File: src/rtl/adc_clk_sched_if.sv
// Job configuration channel into the ADC burst scheduler.
// A job {cfg_div, cfg_len} is transferred when cfg_valid & cfg_ready.
//   master : drives cfg_valid, cfg_div, cfg_len; receives cfg_ready
//   slave  : receives cfg_valid, cfg_div, cfg_len; drives cfg_ready
interface adc_clk_sched_if #(
  parameter int unsigned DIV_WIDTH = 12,
  parameter int unsigned LEN_WIDTH = 16
) ();
  logic                 cfg_valid;
  logic                 cfg_ready;
  logic [DIV_WIDTH-1:0] cfg_div;
  logic [LEN_WIDTH-1:0] cfg_len;

  modport master (
    output cfg_valid,
    output cfg_div,
    output cfg_len,
    input  cfg_ready
  );

  modport slave (
    input  cfg_valid,
    input  cfg_div,
    input  cfg_len,
    output cfg_ready
  );
endinterface

File: src/rtl/adc_clk_sched.sv
// Burst scheduler for the integer ADC clock divider.
// Accepts a {div, len} job, holds the divider in reset for two cycles with the new ratio
// stable, then releases it and counts rising edges of the divided clock until len samples
// have been taken (len = 0: until stop_req). A burst never ends during a high phase.
//
// Optional feature: define ADC_SCHED_TIMEOUT_EN to add a watchdog that ends a burst with
// err = 1 when no rising edge is seen for TIMEOUT cycles in RUN. Without it err is tied 0.
//
// Ports:
//   clk, rst_n  system clock, synchronous active-low reset
//   cfg         job channel (slave side): cfg_valid/cfg_ready/cfg_div/cfg_len
//   stop_req    single-cycle request to end the running burst
//   adc_clk_in  divided clock returned from the divider (registered, clk domain)
//   div_out     ratio driven to the divider
//   div_rst_n   active-low reset driven to the divider
//   busy        high in ARM, RUN and STOP
//   sample_stb  one-cycle pulse per counted rising edge
//   sample_cnt  rising edges counted in the current burst
//   done        one-cycle pulse on burst end
//   err         one-cycle watchdog pulse
module adc_clk_sched #(
  parameter int unsigned DIV_WIDTH = 12,
  parameter int unsigned LEN_WIDTH = 16,
  parameter int unsigned TIMEOUT   = 65535
) (
  input  logic                 clk,
  input  logic                 rst_n,
  adc_clk_sched_if.slave       cfg,
  input  logic                 stop_req,
  input  logic                 adc_clk_in,
  output logic [DIV_WIDTH-1:0] div_out,
  output logic                 div_rst_n,
  output logic                 busy,
  output logic                 sample_stb,
  output logic [LEN_WIDTH-1:0] sample_cnt,
  output logic                 done,
  output logic                 err
);

  typedef enum logic [1:0] {
    StIdle,
    StArm,
    StRun,
    StStop
  } state_e;

  state_e               state_q, state_d;
  logic                 arm_cnt_q, arm_cnt_d;
  logic [DIV_WIDTH-1:0] div_q, div_d;
  logic [LEN_WIDTH-1:0] len_q, len_d;
  logic [LEN_WIDTH-1:0] cnt_q, cnt_d;
  logic                 stop_seen_q, stop_seen_d;
  logic                 adc_prev_q;
  logic                 ready_q, ready_d;
  logic                 div_rst_n_q, div_rst_n_d;
  logic                 busy_q, busy_d;
  logic                 stb_q, stb_d;
  logic                 done_q, done_d;
  logic                 err_q, err_d;

  logic handshake;
  logic rise;
  logic len_hit;
  logic stop_pend;
  logic cnt_sat;
  logic wd_fire;

  assign handshake = cfg.cfg_valid & ready_q;
  assign rise      = adc_clk_in & ~adc_prev_q;
  assign len_hit   = (len_q != '0) && (cnt_q == len_q);
  // A stop_req arriving this cycle counts immediately; it is also latched for later cycles.
  assign stop_pend = stop_seen_q | stop_req | len_hit;
  // Only continuous bursts can reach all-ones; finite bursts stop at len first.
  assign cnt_sat   = (len_q == '0) && (cnt_q == '1);

`ifdef ADC_SCHED_TIMEOUT_EN
  localparam int unsigned WdWidth = $clog2(TIMEOUT + 1);

  logic [WdWidth-1:0] wd_q, wd_d;

  // Cycles in RUN since entry or the last rising edge; fires on the TIMEOUT-th such cycle.
  always_comb begin
    wd_d    = '0;
    wd_fire = 1'b0;
    if ((state_q == StRun) && !rise) begin
      if (wd_q == WdWidth'(TIMEOUT - 1)) begin
        wd_fire = 1'b1;
      end else begin
        wd_d = wd_q + WdWidth'(1);
      end
    end
  end

  always_ff @(posedge clk) begin
    if (!rst_n) begin
      wd_q <= '0;
    end else begin
      wd_q <= wd_d;
    end
  end
`else
  logic unused_timeout;

  assign wd_fire        = 1'b0;
  assign unused_timeout = ^TIMEOUT;
`endif

  always_comb begin
    state_d     = state_q;
    arm_cnt_d   = arm_cnt_q;
    div_d       = div_q;
    len_d       = len_q;
    cnt_d       = cnt_q;
    stop_seen_d = stop_seen_q;
    stb_d       = 1'b0;
    done_d      = 1'b0;
    err_d       = 1'b0;

    unique case (state_q)
      StIdle: begin
        if (handshake) begin
          state_d     = StArm;
          arm_cnt_d   = 1'b0;
          div_d       = cfg.cfg_div;
          len_d       = cfg.cfg_len;
          cnt_d       = '0;
          stop_seen_d = 1'b0;
        end
      end
      StArm: begin
        // Two cycles with the divider held in reset and the new ratio already applied.
        arm_cnt_d = 1'b1;
        if (arm_cnt_q) begin
          state_d = StRun;
        end
      end
      StRun: begin
        if (rise) begin
          stb_d = 1'b1;
          if (!cnt_sat) begin
            cnt_d = cnt_q + LEN_WIDTH'(1);
          end
        end
        if (stop_req) begin
          stop_seen_d = 1'b1;
        end
        if (wd_fire) begin
          state_d = StStop;
          done_d  = 1'b1;
          err_d   = 1'b1;
        end else if (stop_pend && !adc_clk_in) begin
          // Leave only in a low phase so the divider never emits a truncated high pulse.
          state_d = StStop;
          done_d  = 1'b1;
        end
      end
      StStop: begin
        state_d = StIdle;
      end
      default: begin
        state_d = StIdle;
      end
    endcase

    ready_d     = (state_d == StIdle);
    busy_d      = (state_d != StIdle);
    div_rst_n_d = (state_d == StRun);
  end

  always_ff @(posedge clk) begin
    if (!rst_n) begin
      state_q     <= StIdle;
      arm_cnt_q   <= 1'b0;
      div_q       <= '0;
      len_q       <= '0;
      cnt_q       <= '0;
      stop_seen_q <= 1'b0;
      adc_prev_q  <= 1'b0;
      ready_q     <= 1'b0;
      div_rst_n_q <= 1'b0;
      busy_q      <= 1'b0;
      stb_q       <= 1'b0;
      done_q      <= 1'b0;
      err_q       <= 1'b0;
    end else begin
      state_q     <= state_d;
      arm_cnt_q   <= arm_cnt_d;
      div_q       <= div_d;
      len_q       <= len_d;
      cnt_q       <= cnt_d;
      stop_seen_q <= stop_seen_d;
      adc_prev_q  <= adc_clk_in;
      ready_q     <= ready_d;
      div_rst_n_q <= div_rst_n_d;
      busy_q      <= busy_d;
      stb_q       <= stb_d;
      done_q      <= done_d;
      err_q       <= err_d;
    end
  end

  assign cfg.cfg_ready = ready_q;
  assign div_out       = div_q;
  assign div_rst_n     = div_rst_n_q;
  assign busy          = busy_q;
  assign sample_stb    = stb_q;
  assign sample_cnt    = cnt_q;
  assign done          = done_q;
  assign err           = err_q;

endmodule
File: src/flat_wrapper.sv
// flat-port wrapper written by rule: the top's interface ports become plain ports
module adc_clk_sched_flat 
#(
  parameter int unsigned DIV_WIDTH = 12,
  parameter int unsigned LEN_WIDTH = 16,
  parameter int unsigned TIMEOUT   = 65535
)
  (clk, rst_n, stop_req, adc_clk_in, div_out, div_rst_n, busy, sample_stb, sample_cnt, done, err, cfg_cfg_valid, cfg_cfg_div, cfg_cfg_len, cfg_cfg_ready);
  adc_clk_sched_if #(.DIV_WIDTH(DIV_WIDTH), .LEN_WIDTH(LEN_WIDTH)) cfg_i ();
  input  logic clk;
  input  logic rst_n;
  input  logic stop_req;
  input  logic adc_clk_in;
  output logic [DIV_WIDTH-1:0] div_out;
  output logic div_rst_n;
  output logic busy;
  output logic sample_stb;
  output logic [LEN_WIDTH-1:0] sample_cnt;
  output logic done;
  output logic err;
  input wire logic [$bits(cfg_i.cfg_valid)-1:0] cfg_cfg_valid;
  input wire logic [$bits(cfg_i.cfg_div)-1:0] cfg_cfg_div;
  input wire logic [$bits(cfg_i.cfg_len)-1:0] cfg_cfg_len;
  output wire logic [$bits(cfg_i.cfg_ready)-1:0] cfg_cfg_ready;
  assign cfg_i.cfg_valid = cfg_cfg_valid;
  assign cfg_i.cfg_div = cfg_cfg_div;
  assign cfg_i.cfg_len = cfg_cfg_len;
  assign cfg_cfg_ready = cfg_i.cfg_ready;
  adc_clk_sched #(.DIV_WIDTH(DIV_WIDTH), .LEN_WIDTH(LEN_WIDTH), .TIMEOUT(TIMEOUT)) u_core (.clk(clk), .rst_n(rst_n), .cfg(cfg_i), .stop_req(stop_req), .adc_clk_in(adc_clk_in), .div_out(div_out), .div_rst_n(div_rst_n), .busy(busy), .sample_stb(sample_stb), .sample_cnt(sample_cnt), .done(done), .err(err));
endmodule
File: config.mk
export PLATFORM = asap7
export DESIGN_NAME = adc_clk_sched_flat
export DESIGN_NICKNAME = d
export VERILOG_FILES = /design/src/rtl/adc_clk_sched_if.sv /design/src/rtl/adc_clk_sched.sv /design/src/flat_wrapper.sv
export SDC_FILE = /design/constraint.sdc
export NUM_CORES = 1
export LEC_CHECK = 0
export BUFFER_PORTS_ARGS = -buffer_cell BUFx2_ASAP7_75t_R
export CAP_MARGIN = 40
export CORE_ASPECT_RATIO = 0.5
export CORE_MARGIN = 0.5
export CORE_UTILIZATION = 50
export CORNER = BC
export DETAILED_ROUTE_END_ITERATION = 6
export PLACE_DENSITY = 0.84
export SLEW_MARGIN = 5
export SYNTH_ARGS = -nofsm -noshare
export SYNTH_HDL_FRONTEND = slang
export SYNTH_SLANG_ARGS = --single-unit
File: constraint.sdc
# times in ps, capacitances in fF
create_clock -name clk -period 470 [get_ports clk]
set_input_delay 70.5 -clock clk [delete_from_list [all_inputs] [get_ports clk]]
set_output_delay 70.5 -clock clk [all_outputs]
set_load 1 [all_outputs]
## Word level (Yosys, flattened, before mapping)

Index checks and enable logic that the tools add are counted.

- Add/sub/neg operators: 1
- Multiply operators: 0
- Div/mod/pow operators: 0
- Magnitude comparators: 0
- Equal/unequal tests: 10
- Shift operators: 0
- Multiplexer cells: 14
- Bitwise gates (word level): 5
- Reduce and logical (&&, ||, !) cells: 16

Operators by type and width:

| kind | count |
|---|---|
| 2-to-1 mux 16 bit | 3 |
| case mux 16 bit (2 select lines) | 1 |
| adder 16 x 1 -> 16 bit, second input constant | 1 |
| == test 16 bit | 1 |
| == test 16 bit, second input constant | 1 |
| zero test 16 bit | 1 |
| nonzero test 16 bit | 1 |
| case mux 2 bit (4 select lines) | 1 |
| == test 2 bit, second input constant | 3 |
| 2-to-1 mux 2 bit | 3 |
| AND reduction 2 bit | 3 |
| nonzero test 2 bit | 3 |
| zero test 2 bit | 2 |
| 2-to-1 mux 1 bit | 4 |
| inequality test 2 x 1 -> 1 bit, second input constant | 2 |
| inequality test 2 bit, second input constant | 2 |
| case mux 1 bit (2 select lines) | 2 |
| AND reduction 4 bit | 1 |
| logical AND 1 bit | 3 |
| AND reduction 3 bit | 1 |
| bitwise AND 1 bit | 2 |
| == test 2 x 1 -> 1 bit, second input constant | 1 |
| bitwise OR 1 bit | 2 |
| zero test 1 bit | 1 |
| NOT 1 bit | 1 |

- Bits in registers: 54
- Latch bits: 0
- RAM bits: 0
- Bits in read-only memories: 0
- Logic and storage cells: 58
- Memories: 0

## Depth between registers and ports, before layout

Gate-level depths: netlist of the first run.

- Depth in word-level cells: 7
- Depth in mapped cells: 9
- Mapped depth without buffers: 6

## Worst setup path after synthesis of the first run

Ideal clock, no wire load.

- Path type: reg2reg
- From: reg u_core.cnt_q[1], in the netlist u_core.sample_cnt[1]
- To: reg u_core.cnt_q[11], in the netlist u_core.sample_cnt[11]
- Setup time: 15.1 ps
- Arrival time: 230.7 ps
- Data required time: 454.9 ps
- Path slack: 224.3 ps
- Stages on the path, launching flop included: 9
- Buffers on the path: 2
- Cells stage by stage: DFFHQNx1 -> OR5x1 -> OR3x1 -> BUFx6f -> OR3x1 -> OAI22x1 -> BUFx3 -> OA21x2 -> OA21x2

- Longest elaborated chain between the ends: 4
- Elaborated cells between the ends (all ways): 8
- Those cells by class: 1 x add/sub; 2 x eq/ne; 3 x mux; 2 x reduce/logical

Ends and longest elaborated chain:

| item | RTL line | RTL |
|---|---|---|
| from (decl) | adc_clk_sched.sv:51 | `logic [LEN_WIDTH-1:0] cnt_q, cnt_d;` |
| from (signal assigned) | adc_clk_sched.sv:190 | `cnt_q <= cnt_d;` |
| adder 16 x 1 -> 16 bit or == test 16 bit (tied branches) | adc_clk_sched.sv:141, adc_clk_sched.sv:74 |  |
| 2-to-1 mux 16 bit or logical AND 1 bit (tied branches) | adc_clk_sched.sv:140, adc_clk_sched.sv:74 |  |
| 2-to-1 mux 16 bit or inequality test 2 bit (tied branches) | - |  |
| case mux 16 bit (2 select lines) or AND reduction 4 bit (tied branches) | - |  |

Parallel ways exist; a longest one is shown, timed or not. The select of a mux whose other input is x is not followed.
A chain may end at the register's enable or synchronous reset.

## Worst setup path after layout of the first run

- From: reg u_core.cnt_q[0], in the netlist u_core.sample_cnt[0]
- To: reg u_core.cnt_q[8], in the netlist u_core.sample_cnt[8]

The elaborated chain is that of the path after synthesis.

==> impl_summary.log, run 1 <==
[metrics] die span in x: 13.4 µm
[metrics] Total Routing Usage GR: 0.0982
[metrics] endpoint class of the critical path: flop
[metrics] routing usage on M3: 0.185
[metrics] most frequently used flop master after synthesis: DFFHQNx1
[metrics] average vias per placed instance: 7.39
[metrics] Clock Tree Root: BUFx4
[metrics] kind of cell adding the most delay to the critical path: simple AND/OR/NAND/NOR gates
[metrics] VDD IR max: 3.13 mV
[metrics] Core Footprint: 73.5 µm²
[metrics] number of unique standard cell types used by synthesis: 30
[metrics] vias in the first global route: 2700
[metrics] minimum clock period: 276 ps
[metrics] #FFs+latches synth: 54
[metrics] buffer and inverter count on the worst path: 0
[metrics] Crit path top cell by count: OR3x1
[metrics] post-synthesis cell count: 297
[metrics] start of the worst register-to-register path: u_core.sample_cnt[0]$_SDFFE_PN0P_
[metrics] Relative slew margins: 0.612
[metrics] TritonCTS clock tree: done
[metrics] type of the tightest min-delay check: in2reg
[metrics] clock skew: 3.71 ps
[metrics] maximum buffer depth of the clock tree: 2
[metrics] count of buffers from port buffering: 65
[metrics] area enclosed by the die boundary: 96.7 µm²
[metrics] Data required, critical path: 510 ps
[metrics] wire length of the first global-routing pass: 1200 µm
[metrics] critical path, cell by cell: OR5x1 -> OR3x1 -> OR3x1 -> OAI22x1 -> OA211x2 -> AO21x1
[metrics] setup repair after global routing missed its margin: no
[metrics] grt peak-use layer: M2
[metrics] clock latency on the worst-skew pair: 46 ps
[metrics] cell type with the largest total area after synthesis: DFFHQNx1
[metrics] Final setup violation count: 0
[metrics] DR DRC count: 0
[metrics] sequential share of the synthesized area: 0.408
[metrics] Synth Cell Area: 38.6 µm²
[metrics] total overflow reported by the global router: 0
[metrics] critical path launch point type: flop
[metrics] number of hold violations in the final report: 0
[metrics] total routed wirelength: 757 µm
[metrics] FILL cells: 360
[metrics] area used by multi-input combinational logic: 19.2 µm²
[metrics] share of the cycle needed by the critical path after routing: 0.588
[metrics] Synth Net Count: 330
[metrics] number of cell rows: 22
[metrics] number of buffers inserted by hold repair at cts: 0
[metrics] pin count of the biggest net entering global routing: 53
[metrics] max frequency: 3.62 GHz
[metrics] remaining antenna violation count after routing: 0
[metrics] maximum fanout count along the critical path: 14
[metrics] number of primary I/O pins: 67
[metrics] dpl hpwl: 553 µm
[metrics] final worst slack: 194 ps
[metrics] Pre-Repair DR Iteration Count: 4
[metrics] Power per Cell Area: 8270 nW/µm²
[metrics] TritonCTS sink count: 54
[metrics] cts bufs inserted: 5
[metrics] WS Path Type: reg2reg
[metrics] Fin Setup TNS: 0 ps
[metrics] Reg2Reg Depth: 6
[metrics] gpl congestion: 0.621
[metrics] run status: complete, no violations
[metrics] hold path cells: 2
[metrics] initial drt markers: 118
[metrics] Worst Path Arrival: 316 ps
[metrics] stage delay of the slowest cell on the critical path: 55 ps
[metrics] clock transition at the registers of the reported paths: 23 ps
[metrics] Syn. warnings: 1
[metrics] detail-routed net length per standard cell: 1.91 µm
[metrics] async set or reset register ratio after synthesis: 0
[metrics] Reg-to-Reg End: u_core.sample_cnt[8]$_SDFFE_PN0P_
[metrics] Final Net Count: 384
[metrics] cell with the largest stage delay on the worst path: DFFHQNx1
[metrics] deepest level of the CTS H-tree: 2
[metrics] DIE HEIGHT: 7.21 µm
[metrics] share of the synthesized area in the top cell type: 0.408
[metrics] synthesized area per cell: 0.130 µm²
[metrics] overall via count from detail_route: 2926
[metrics] launch point of the worst hold path: adc_clk_in
[metrics] global-route M4 utilization: 0.0311
[metrics] post-place setup slack: 193 ps
[metrics] Starting Density: 0.525
[metrics] number of gates resized after cts: 0
[metrics] number of max-cap violations: 0
[metrics] GR Layer Usage M2: 0.233
[metrics] reg-to-reg slack, setup: 194 ps
[metrics] antenna diode instance count: 0
[metrics] ranking of synthesized cells by area: DFFHQNx1, OA211x2, XOR2x2
[metrics] max-slew violation count: 0
[metrics] slew of the pin with the lowest slew margin: 124 ps
[metrics] area overhead of the layout relative to synthesis: 13.8%
[metrics] post-CTS setup repair buffer count: 0
[metrics] Pleak: 28.2 nW
[metrics] worst min-delay path endpoint: u_core.adc_prev_q$_SDFF_PN0_
[metrics] fraction of final layout cells with drive strength greater than 1: 0.452
[metrics] area taken by flip-flops and latches: 15.7 µm²
## sequential cells by signal (all words and copies together) (netlist names)
| signal | count |
|---|---|
| u_core.stop_seen_q | 1 |
| u_core.arm_cnt_q | 1 |
| u_core.sample_stb | 1 |
| u_core.div_rst_n | 1 |
| u_core.div_out | 12 |
| u_core.sample_cnt | 16 |
| u_core.adc_prev_q | 1 |
| u_core.len_q | 16 |
| u_core.state_q | 2 |
| u_core.busy | 1 |
| u_core.cfg.cfg_ready | 1 |
| u_core.done | 1 |
## kinds of logic after synthesis
group / synth area share
AND/OR/NAND/NOR: 0.222
AO/OA/AOI/OAI: 0.210
buffers and inverters: 0.0919
flip-flops: 0.408
XOR/XNOR: 0.0666
other: 0.00113
## routing by layer
metal  up-vias  routed length (µm)  part of all wire
M7           -                   0                 0
M6           0                   0                 0
M5           0                  30             0.040
M4          65                  84              0.11
M3         231                 348              0.46
M2        1503                 294              0.39
M1        1127                   -                 -
## cell usage after synthesis, drive strengths merged (5+ instances only)
| library cell | instances |
|---|---|
| XOR2 | 16 |
| DFFHQN | 54 |
| OA21 | 11 |
| AO21 | 14 |
| AND3 | 11 |
| INV | 44 |
| OA211 | 32 |
| BUF | 19 |
| AND4 | 5 |
| AND2 | 6 |
| NOR2 | 10 |
| OR3 | 8 |
| NAND2 | 20 |
| OR2 | 16 |
| OR5 | 5 |
## report_power, final
part | switching, mW | internal (mW)
combinational | 0.0300 | 0.0427
clock | 0.0612 | 0.0346
sequential | 0.00791 | 0.186
total | 0.0991 | 0.264
## through the flow
stage / hold slack (ps) / power, mW / std cells / util / instance area (µm²)
global placement: 47.4 / 0.272 / 388 / 0.586 / 43.0
CTS: 37.4 / 0.363 / 396 / 0.597 / 43.9
global route: 35.9 / 0.372 / 396 / 0.597 / 43.9
detailed placement: 47.8 / 0.273 / 388 / 0.586 / 43.0
finish: 37.4 / 0.363 / 396 / 0.597 / 43.9
floorplan: 43.0 / 0.260 / 297 / - / 38.5
## cell usage in the layout, fill, tap and decap left out
cell type | synthesis | routed
AND2x4 | 1 | 1
BUFx3 | 1 | 1
AO21x1 | 14 | 14
BUFx2 | 15 | 65
OR2x2 | 16 | 16
AND2x2 | 5 | 5
BUFx4f | 0 | 1
NAND3x1 | 1 | 1
AOI22x1 | 1 | 1
NOR2x1 | 10 | 10
AND4x1 | 5 | 5
OA21x2 | 11 | 11
DFFHQNx1 | 54 | 54
AO32x1 | 4 | 4
BUFx4 | 0 | 5
OR5x1 | 5 | 5
INVx5 | 0 | 2
AND5x1 | 4 | 4
AO22x1 | 2 | 2
OA211x2 | 32 | 32
OR4x1 | 4 | 4
NAND2x1 | 20 | 20
OA22x2 | 1 | 1
AO33x2 | 3 | 3
INVx1 | 44 | 44
OR3x1 | 8 | 8
TIELOx1 | 1 | 1
AOI21x1 | 1 | 1
AND3x1 | 11 | 11
OAI22x1 | 3 | 3
NOR3x1 | 1 | 1
XOR2x2 | 16 | 16
## worst max path at each step
stage                                            from                                 end  cells past startpoint
CTS                 u_core.sample_cnt[0]$_SDFFE_PN0P_   u_core.sample_cnt[8]$_SDFFE_PN0P_                      6
detailed placement                              rst_n  u_core.sample_cnt[10]$_SDFFE_PN0P_                      5
floorplan           u_core.sample_cnt[1]$_SDFFE_PN0P_  u_core.sample_cnt[11]$_SDFFE_PN0P_                      8
global route        u_core.sample_cnt[0]$_SDFFE_PN0P_   u_core.sample_cnt[9]$_SDFFE_PN0P_                      6
global placement                                rst_n  u_core.sample_cnt[10]$_SDFFE_PN0P_                      5
finish              u_core.sample_cnt[0]$_SDFFE_PN0P_   u_core.sample_cnt[8]$_SDFFE_PN0P_                      6
## cell type report
cell class                 count  share of cell area
tie                            1            0.000997
clock buffer                   6              0.0143
multi-input combinational    179               0.438
clock inverter                 2             0.00465
timing repair buffer          66               0.110
inverter                      44              0.0439
sequential                    54               0.359
tap                           44              0.0292
Note: power is estimated with default switching activity, not from simulation.
==> run 2, diff against run 1 <==
clock period = 290 ps   (was 470 ps; I/O delays follow)
==> run 2 against run 1 <==
- worst hold slack lost 26 ps
- critical endpoint unchanged
- utilization grew 1.0 points
- die area is the same
- clock-buffer cell count grew 1
- final area grew 1.7%
- global-route usage is essentially flat
- critical path depth is the same
- highest routed layer unchanged
- first-iteration DRC count shrank 44%
- sequential cell count is the same
- final cell count grew 1.0%
- via count shrank 0.44%
- sequential share of layout area shrank 0.61 points
- largest cell class unchanged
==> impl_summary.log, run 2 (synthesized netlist as in run 1, its figures left out) <==
[metrics] Power Internal: 0.471 mW (+79%)
[metrics] die span in x: 13.4 µm (unchanged)
[metrics] Clk network pwr share: 0.313 (+0.049)
[metrics] clock skew: 3.18 ps (-0.534 ps)
[metrics] setup repair after global routing missed its margin: no
[metrics] vias in the first global route: 2715 (+0.56%)
[metrics] cts bufs inserted: 5 (unchanged)
[metrics] pin count of the biggest net entering global routing: 51 (-3.8%)
[metrics] clock transition at the registers of the reported paths: 24 ps (about the same)
[metrics] Final Net Count: 388 (+1.0%)
[metrics] number of buffers inserted by hold repair at cts: 0 (unchanged)
[metrics] switching part of the total power: 0.254 (-0.0193)
[metrics] max frequency: 3.97 GHz (+9.8%)
[metrics] area overhead of the layout relative to synthesis: 15.8%
[metrics] utilization after layout: 0.608 (+0.0103)
[metrics] remaining antenna violation count after routing: 0 (unchanged)
[metrics] total overflow reported by the global router: 0 (unchanged)
[metrics] VDD IR max: 6.60 mV (+110%)
[metrics] Clock Tree Root: BUFx4
[metrics] worst hold slack after final layout: 11.1 ps (-26.4 ps)
[metrics] switching pwr: 0.160 mW (+62%)
[metrics] wire length of the first global-routing pass: 1200 µm (about the same)
[metrics] overall via count from detail_route: 2913 (-0.44%)
[metrics] Total Routing Usage GR: 0.0979 (-0.000320)
[metrics] maximum fanout count along the critical path: 14 (unchanged)
[metrics] slew of the pin with the lowest slew margin: 78.4 ps (-45.8 ps)
[metrics] number of hold violations in the final report: 0 (unchanged)
[metrics] TritonCTS sink count: 54 (unchanged)
[metrics] Core Footprint: 73.5 µm² (unchanged)
[metrics] number of primary I/O pins: 67 (unchanged)
[metrics] max-slew violation count: 0 (unchanged)
[metrics] antenna diode instance count: 0 (unchanged)
[metrics] number of gates resized after cts: 0 (unchanged)
[metrics] Worst Path Arrival: 290 ps (-26 ps)
[metrics] initial drt markers: 66 (-44%)
[metrics] detail-routed net length per standard cell: 1.87 µm (-2.4%)
[metrics] share of the cycle needed by the critical path after routing: 0.868 (+0.280)
[metrics] count of buffers from port buffering: 65 (unchanged)
[metrics] dpl hpwl: 553 µm (about the same)
[metrics] post-CTS setup repair buffer count: 0 (unchanged)
[metrics] Pleak: 29.2 nW (+3.4%)
[metrics] total routed wirelength: 746 µm (-1.5%)
[metrics] minimum clock period: 252 ps (-24.6 ps)
[metrics] sequential power share: 0.499 (-0.037)
[metrics] type of the tightest min-delay check: in2reg
[metrics] Final setup violation count: 0 (unchanged)
[metrics] Relative slew margins: 0.755 (+0.143)
[metrics] fraction of final layout cells with drive strength greater than 1: 0.458 (+0.00616)
[metrics] Pre-Repair DR Iteration Count: 4 (unchanged)
[metrics] clock latency on the worst-skew pair: 46 ps (about the same)
[metrics] Data required, critical path: 329 ps (-181 ps)
[metrics] area enclosed by the die boundary: 96.7 µm² (unchanged)
[metrics] combinational fraction of design power: 0.188 (-0.012)
[metrics] DIE HEIGHT: 7.21 µm (unchanged)
[metrics] count of placed standard cells in the final layout, fillers left out: 400 (+1.0%)
[metrics] leading cell type in the layout, fill and taps excluded: BUFx2
[metrics] average vias per placed instance: 7.28 (-1.4%)
[metrics] endpoint class of the critical path: flop
[metrics] run status: complete, no violations
[metrics] Power per Cell Area: 14100 nW/µm² (+71%)
[metrics] deepest level of the CTS H-tree: 2 (unchanged)
[metrics] DR DRC count: 0 (unchanged)
[metrics] gpl congestion: 0.577 (-7.2%)
[metrics] WS Path Type: reg2reg
[metrics] top library cells by usage in the layout, fill and taps aside: BUFx2, DFFHQNx1, INVx1
[metrics] total chip power: 0.631 mW (+74%)
[metrics] number of cell rows: 22 (unchanged)
[metrics] Cells after DPL: 392 (+1.0%)
[metrics] critical path launch point type: flop
[metrics] Starting Density: 0.525 (unchanged)
[metrics] maximum buffer depth of the clock tree: 2 (unchanged)
[metrics] Fin Setup TNS: 0 ps (unchanged)
[metrics] TritonCTS clock tree: done
[metrics] number of max-cap violations: 0 (unchanged)
==> run 2: cell count changes in the layout (fill, tap and decap cells not counted), sizes merged <==
cell  previous run  this run
BUF             72        77
INV             46        45
==> run 2: path summary, 6_finish.rpt <==
| path | cells after the start | endpoint | start | slack [ps] |
|---|---|---|---|---|
| max reg2reg | 6 | u_core.sample_cnt[8]$_SDFFE_PN0P_ | u_core.sample_cnt[0]$_SDFFE_PN0P_ | 38 |
| min | 2 | u_core.adc_prev_q$_SDFF_PN0_ | adc_clk_in | 11 |
| max | 6 | u_core.sample_cnt[8]$_SDFFE_PN0P_ | u_core.sample_cnt[0]$_SDFFE_PN0P_ | 38 |
| min reg2reg | 1 | u_core.sample_cnt[10]$_SDFFE_PN0P_ | u_core.sample_cnt[10]$_SDFFE_PN0P_ | 46 |
==> run 2: critical path, stage by stage (launching register included) <==
cell and delay [ps]:
DFFHQNx1 55, OR5x1 48, OR3x1 27, OR3x1 27, OAI22x1 39, OA211x2 32, AO21x1 12
==> run 2: final cells by class <==
class	instances	area, µm²
inverter	44	1.92
clock inverter	1	0.117
sequential	54	15.7
fill	377	28.8
multi-input combinational	179	19.2
timing repair buffer	70	5.23
tie	1	0.0437
tap	44	1.28
clock buffer	7	1.06
==> run 2: stage by stage <==
stage,worst slack [ps],area (µm²)
4_1_cts,42.5,44.6
3_5_place_dp,39.1,43.4
2_1_floorplan,44.3,38.5
3_3_place_gp,43.0,43.4
6_report,38.2,44.6
5_1_grt,33.2,44.6
==> run 2: per-layer routing <==
layer | GRT usage | wire length (µm) | vias up | part of all wire
M7 | 0 | 0 | - | 0
M5 | 0.0315 | 26 | 0 | 0.035
M1 | - | - | 1135 | -
M4 | 0.0348 | 93 | 44 | 0.12
M2 | 0.217 | 270 | 1507 | 0.36
M3 | 0.194 | 356 | 227 | 0.48
M6 | 0 | 0 | 0 | 0
==> run 2: power by group through the flow <==
stage / Combinational [mW] / Sequential, mW / Clock [mW]
finish: 0.119 / 0.315 / 0.197
global route: 0.124 / 0.315 / 0.206
CTS: 0.119 / 0.315 / 0.199
detailed placement: 0.118 / 0.326 / 0
global placement: 0.116 / 0.326 / 0
floorplan: 0.0984 / 0.323 / 0
==> run 3, diff against run 2 <==
PLACE_DENSITY = not set   (was 0.84)
PLACE_DENSITY_LB_ADDON = 0.2   (was not set)
clock period = 250 ps   (was 290 ps; I/O delays follow)
==> run 3 against run 2 <==
- global-route usage is 0.28 points higher
- sequential power is 16% higher
- combinational power is 17% higher
- setup slack worse by 30 ps
- critical path type unchanged
==> impl_summary.log, run 3 (synthesized netlist as in run 1, its figures left out) <==
[metrics] endpoint class of the critical path: flop
[metrics] grt peak-use layer: M2
[metrics] number of cell rows: 22 (unchanged)
[metrics] Cells after DPL: 402 (+2.6%)
[metrics] initial drt markers: 52 (-21%)
[metrics] slew of the pin with the lowest slew margin: 83.1 ps (+4.73 ps)
[metrics] total routed wirelength: 762 µm (+2.1%)
[metrics] run status: complete, no violations
[metrics] Data required, critical path: 288 ps (-41 ps)
[metrics] FILL cells: 392 (+4.0%)
[metrics] post-place setup slack: 11.2 ps (-27.9 ps)
[metrics] Relative slew margins: 0.740 (-0.0148)
[metrics] WS Path Type: reg2reg
[metrics] Core Footprint: 73.5 µm² (unchanged)
[metrics] clock latency on the worst-skew pair: 45 ps (about the same)
[metrics] Power per Cell Area: 15400 nW/µm² (+8.6%)
[metrics] number of max-cap violations: 0 (unchanged)
[metrics] minimum clock period: 242 ps (-9.82 ps)
[metrics] Pre-Repair DR Iteration Count: 4 (unchanged)
[metrics] post-CTS setup repair buffer count: 0 (unchanged)
[metrics] area enclosed by the die boundary: 96.7 µm² (unchanged)
[metrics] total overflow reported by the global router: 0 (unchanged)
[metrics] wire length of the first global-routing pass: 1220 µm (+2.2%)
[metrics] DR DRC count: 0 (unchanged)
[metrics] setup repair after global routing missed its margin: no
[metrics] pin count of the biggest net entering global routing: 29 (-43%)
[metrics] count of placed standard cells in the final layout, fillers left out: 410 (+2.5%)
[metrics] worst hold slack after final layout: 6.10 ps (-4.96 ps)
[metrics] dpl hpwl: 569 µm (+3.0%)
[metrics] number of hold violations in the final report: 0 (unchanged)
[metrics] leading cell type in the layout, fill and taps excluded: BUFx2
[metrics] antenna diode instance count: 0 (unchanged)
[metrics] VDD IR max: 6.03 mV (-8.7%)
[metrics] Clk network pwr share: 0.276 (-0.037)
[metrics] sequential power share: 0.524 (+0.025)
[metrics] maximum fanout count along the critical path: 14 (unchanged)
[metrics] M4 routed wirelength: 87 µm (-6.5%)
[metrics] deepest level of the CTS H-tree: 2 (unchanged)
[metrics] GR Layer Usage M2: 0.236 (+0.0192)
[metrics] cts bufs inserted: 5 (unchanged)
[metrics] combinational fraction of design power: 0.200 (+0.012)
[metrics] die span in x: 13.4 µm (unchanged)
[metrics] switching pwr: 0.179 mW (+12%)
[metrics] routing usage on M3: 0.189 (-0.00478)
[metrics] final worst slack: 8.03 ps (-30.2 ps)
[metrics] clock skew: 3.19 ps (+0.0189 ps)
[metrics] Total Routing Usage GR: 0.101 (+0.00281)
[metrics] area overhead of the layout relative to synthesis: 17.4%
[metrics] length of routed wiring on M2: 307 µm (+14%)
[metrics] Final Net Count: 398 (+2.6%)
[metrics] overall via count from detail_route: 2929 (+0.55%)
[metrics] DIE HEIGHT: 7.21 µm (unchanged)
[metrics] remaining antenna violation count after routing: 0 (unchanged)
[metrics] top library cells by usage in the layout, fill and taps aside: BUFx2, DFFHQNx1, INVx1
[metrics] detail-routed net length per standard cell: 1.86 µm (-0.35%)
[metrics] critical path launch point type: flop
[metrics] Pleak: 30.3 nW (+3.7%)
[metrics] global-route M4 utilization: 0.0377 (+0.00290)
[metrics] Power Internal: 0.516 mW (+9.6%)
[metrics] TritonCTS clock tree: done
[metrics] Starting Density: 0.525 (unchanged)
[metrics] gpl congestion: 0.555 (-3.7%)
[metrics] TritonCTS sink count: 54 (unchanged)
[metrics] fraction of final layout cells with drive strength greater than 1: 0.473 (+0.0148)
[metrics] type of the tightest min-delay check: in2reg
[metrics] switching part of the total power: 0.258 (+0.00377)
[metrics] WL M3: 338 µm (-5.1%)
[metrics] number of primary I/O pins: 67 (unchanged)
[metrics] total chip power: 0.695 mW (+10%)
[metrics] maximum buffer depth of the clock tree: 2 (unchanged)
[metrics] number of buffers inserted by hold repair at cts: 0 (unchanged)
[metrics] share of the cycle needed by the critical path after routing: 0.968 (+0.0997)
[metrics] number of gates resized after cts: 0 (unchanged)
[metrics] max frequency: 4.13 GHz (+4.1%)
[metrics] max-slew violation count: 0 (unchanged)
[metrics] Clock Tree Root: BUFx4
[metrics] Fin Setup TNS: 0 ps (unchanged)
[metrics] average vias per placed instance: 7.14 (-1.9%)
[metrics] Final setup violation count: 0 (unchanged)
[metrics] vias in the first global route: 2665 (-1.8%)
[metrics] clock transition at the registers of the reported paths: 22 ps (about the same)
[metrics] count of buffers from port buffering: 65 (unchanged)
[metrics] Worst Path Arrival: 280 ps (-11 ps)
-- run 3: cell types whose count changed in the layout (fill, tap and decap cells not counted) --
| cell | delta |
|---|---|
| BUFx3 | +10 |
| BUFx12 | +1 |
| BUFx2 | +1 |
| BUFx24 | -1 |
| BUFx4f | -1 |
| INVx5 | +1 |
| INVx6 | -1 |
-- run 3: worst max-delay path: stages, from the launching register on --
cell,delay [ps]
DFFHQNx1,41
OR4x1,36
OR5x1,40
OR3x1,28
OAI22x1,41
OA21x2,29
OA21x2,15
-- run 3: stage by stage --
stage | cell area (µm²) | util
final | 45.2 | 0.616
after global routing | 45.2 | 0.616
after CTS | 45.2 | 0.616
after detailed placement | 44.3 | 0.603
after global placement | 44.3 | 0.603
after floorplan | 38.5 | -
-- run 3: final timing paths --
path	start	end	slack, ps	depth (start not counted)
worst max-delay path	u_core.sample_cnt[10]$_SDFFE_PN0P_	u_core.sample_cnt[6]$_SDFFE_PN0P_	8	6
worst min-delay path	adc_clk_in	u_core.adc_prev_q$_SDFF_PN0_	6	2
worst max register to register	u_core.sample_cnt[10]$_SDFFE_PN0P_	u_core.sample_cnt[6]$_SDFFE_PN0P_	8	6
worst min register to register	u_core.arm_cnt_q$_SDFFE_PN0P_	u_core.arm_cnt_q$_SDFFE_PN0P_	50	2
-- run 3: cell type report --
class / instances / area (µm²) / area share
well taps: 44 / 1.28 / 0.0284
clock inverters: 1 / 0.102 / 0.00226
inverters: 44 / 1.92 / 0.0425
flip-flops and latches: 54 / 15.7 / 0.348
tie cells: 1 / 0.0437 / 0.000967
multi-input cells: 179 / 19.2 / 0.425
repair buffers: 80 / 6.11 / 0.135
clock buffers: 7 / 0.816 / 0.0180
-- run 3: power by group through the flow --
stage               Combinational, mW  Sequential, mW  Clock (mW)
finish                          0.139           0.364       0.192
global route                    0.145           0.366       0.203
CTS                             0.139           0.364       0.195
detailed placement              0.138           0.378           0
global placement                0.137           0.378           0
floorplan                       0.114           0.374           0
-- run 3: metal layers --
| metal | vias up | part of all wire |
|---|---|---|
| M7 | - | 0 |
| M3 | 212 | 0.44 |
| M4 | 41 | 0.11 |
| M2 | 1521 | 0.40 |
| M6 | 0 | 0 |
| M1 | 1155 | - |
| M5 | 0 | 0.037 |
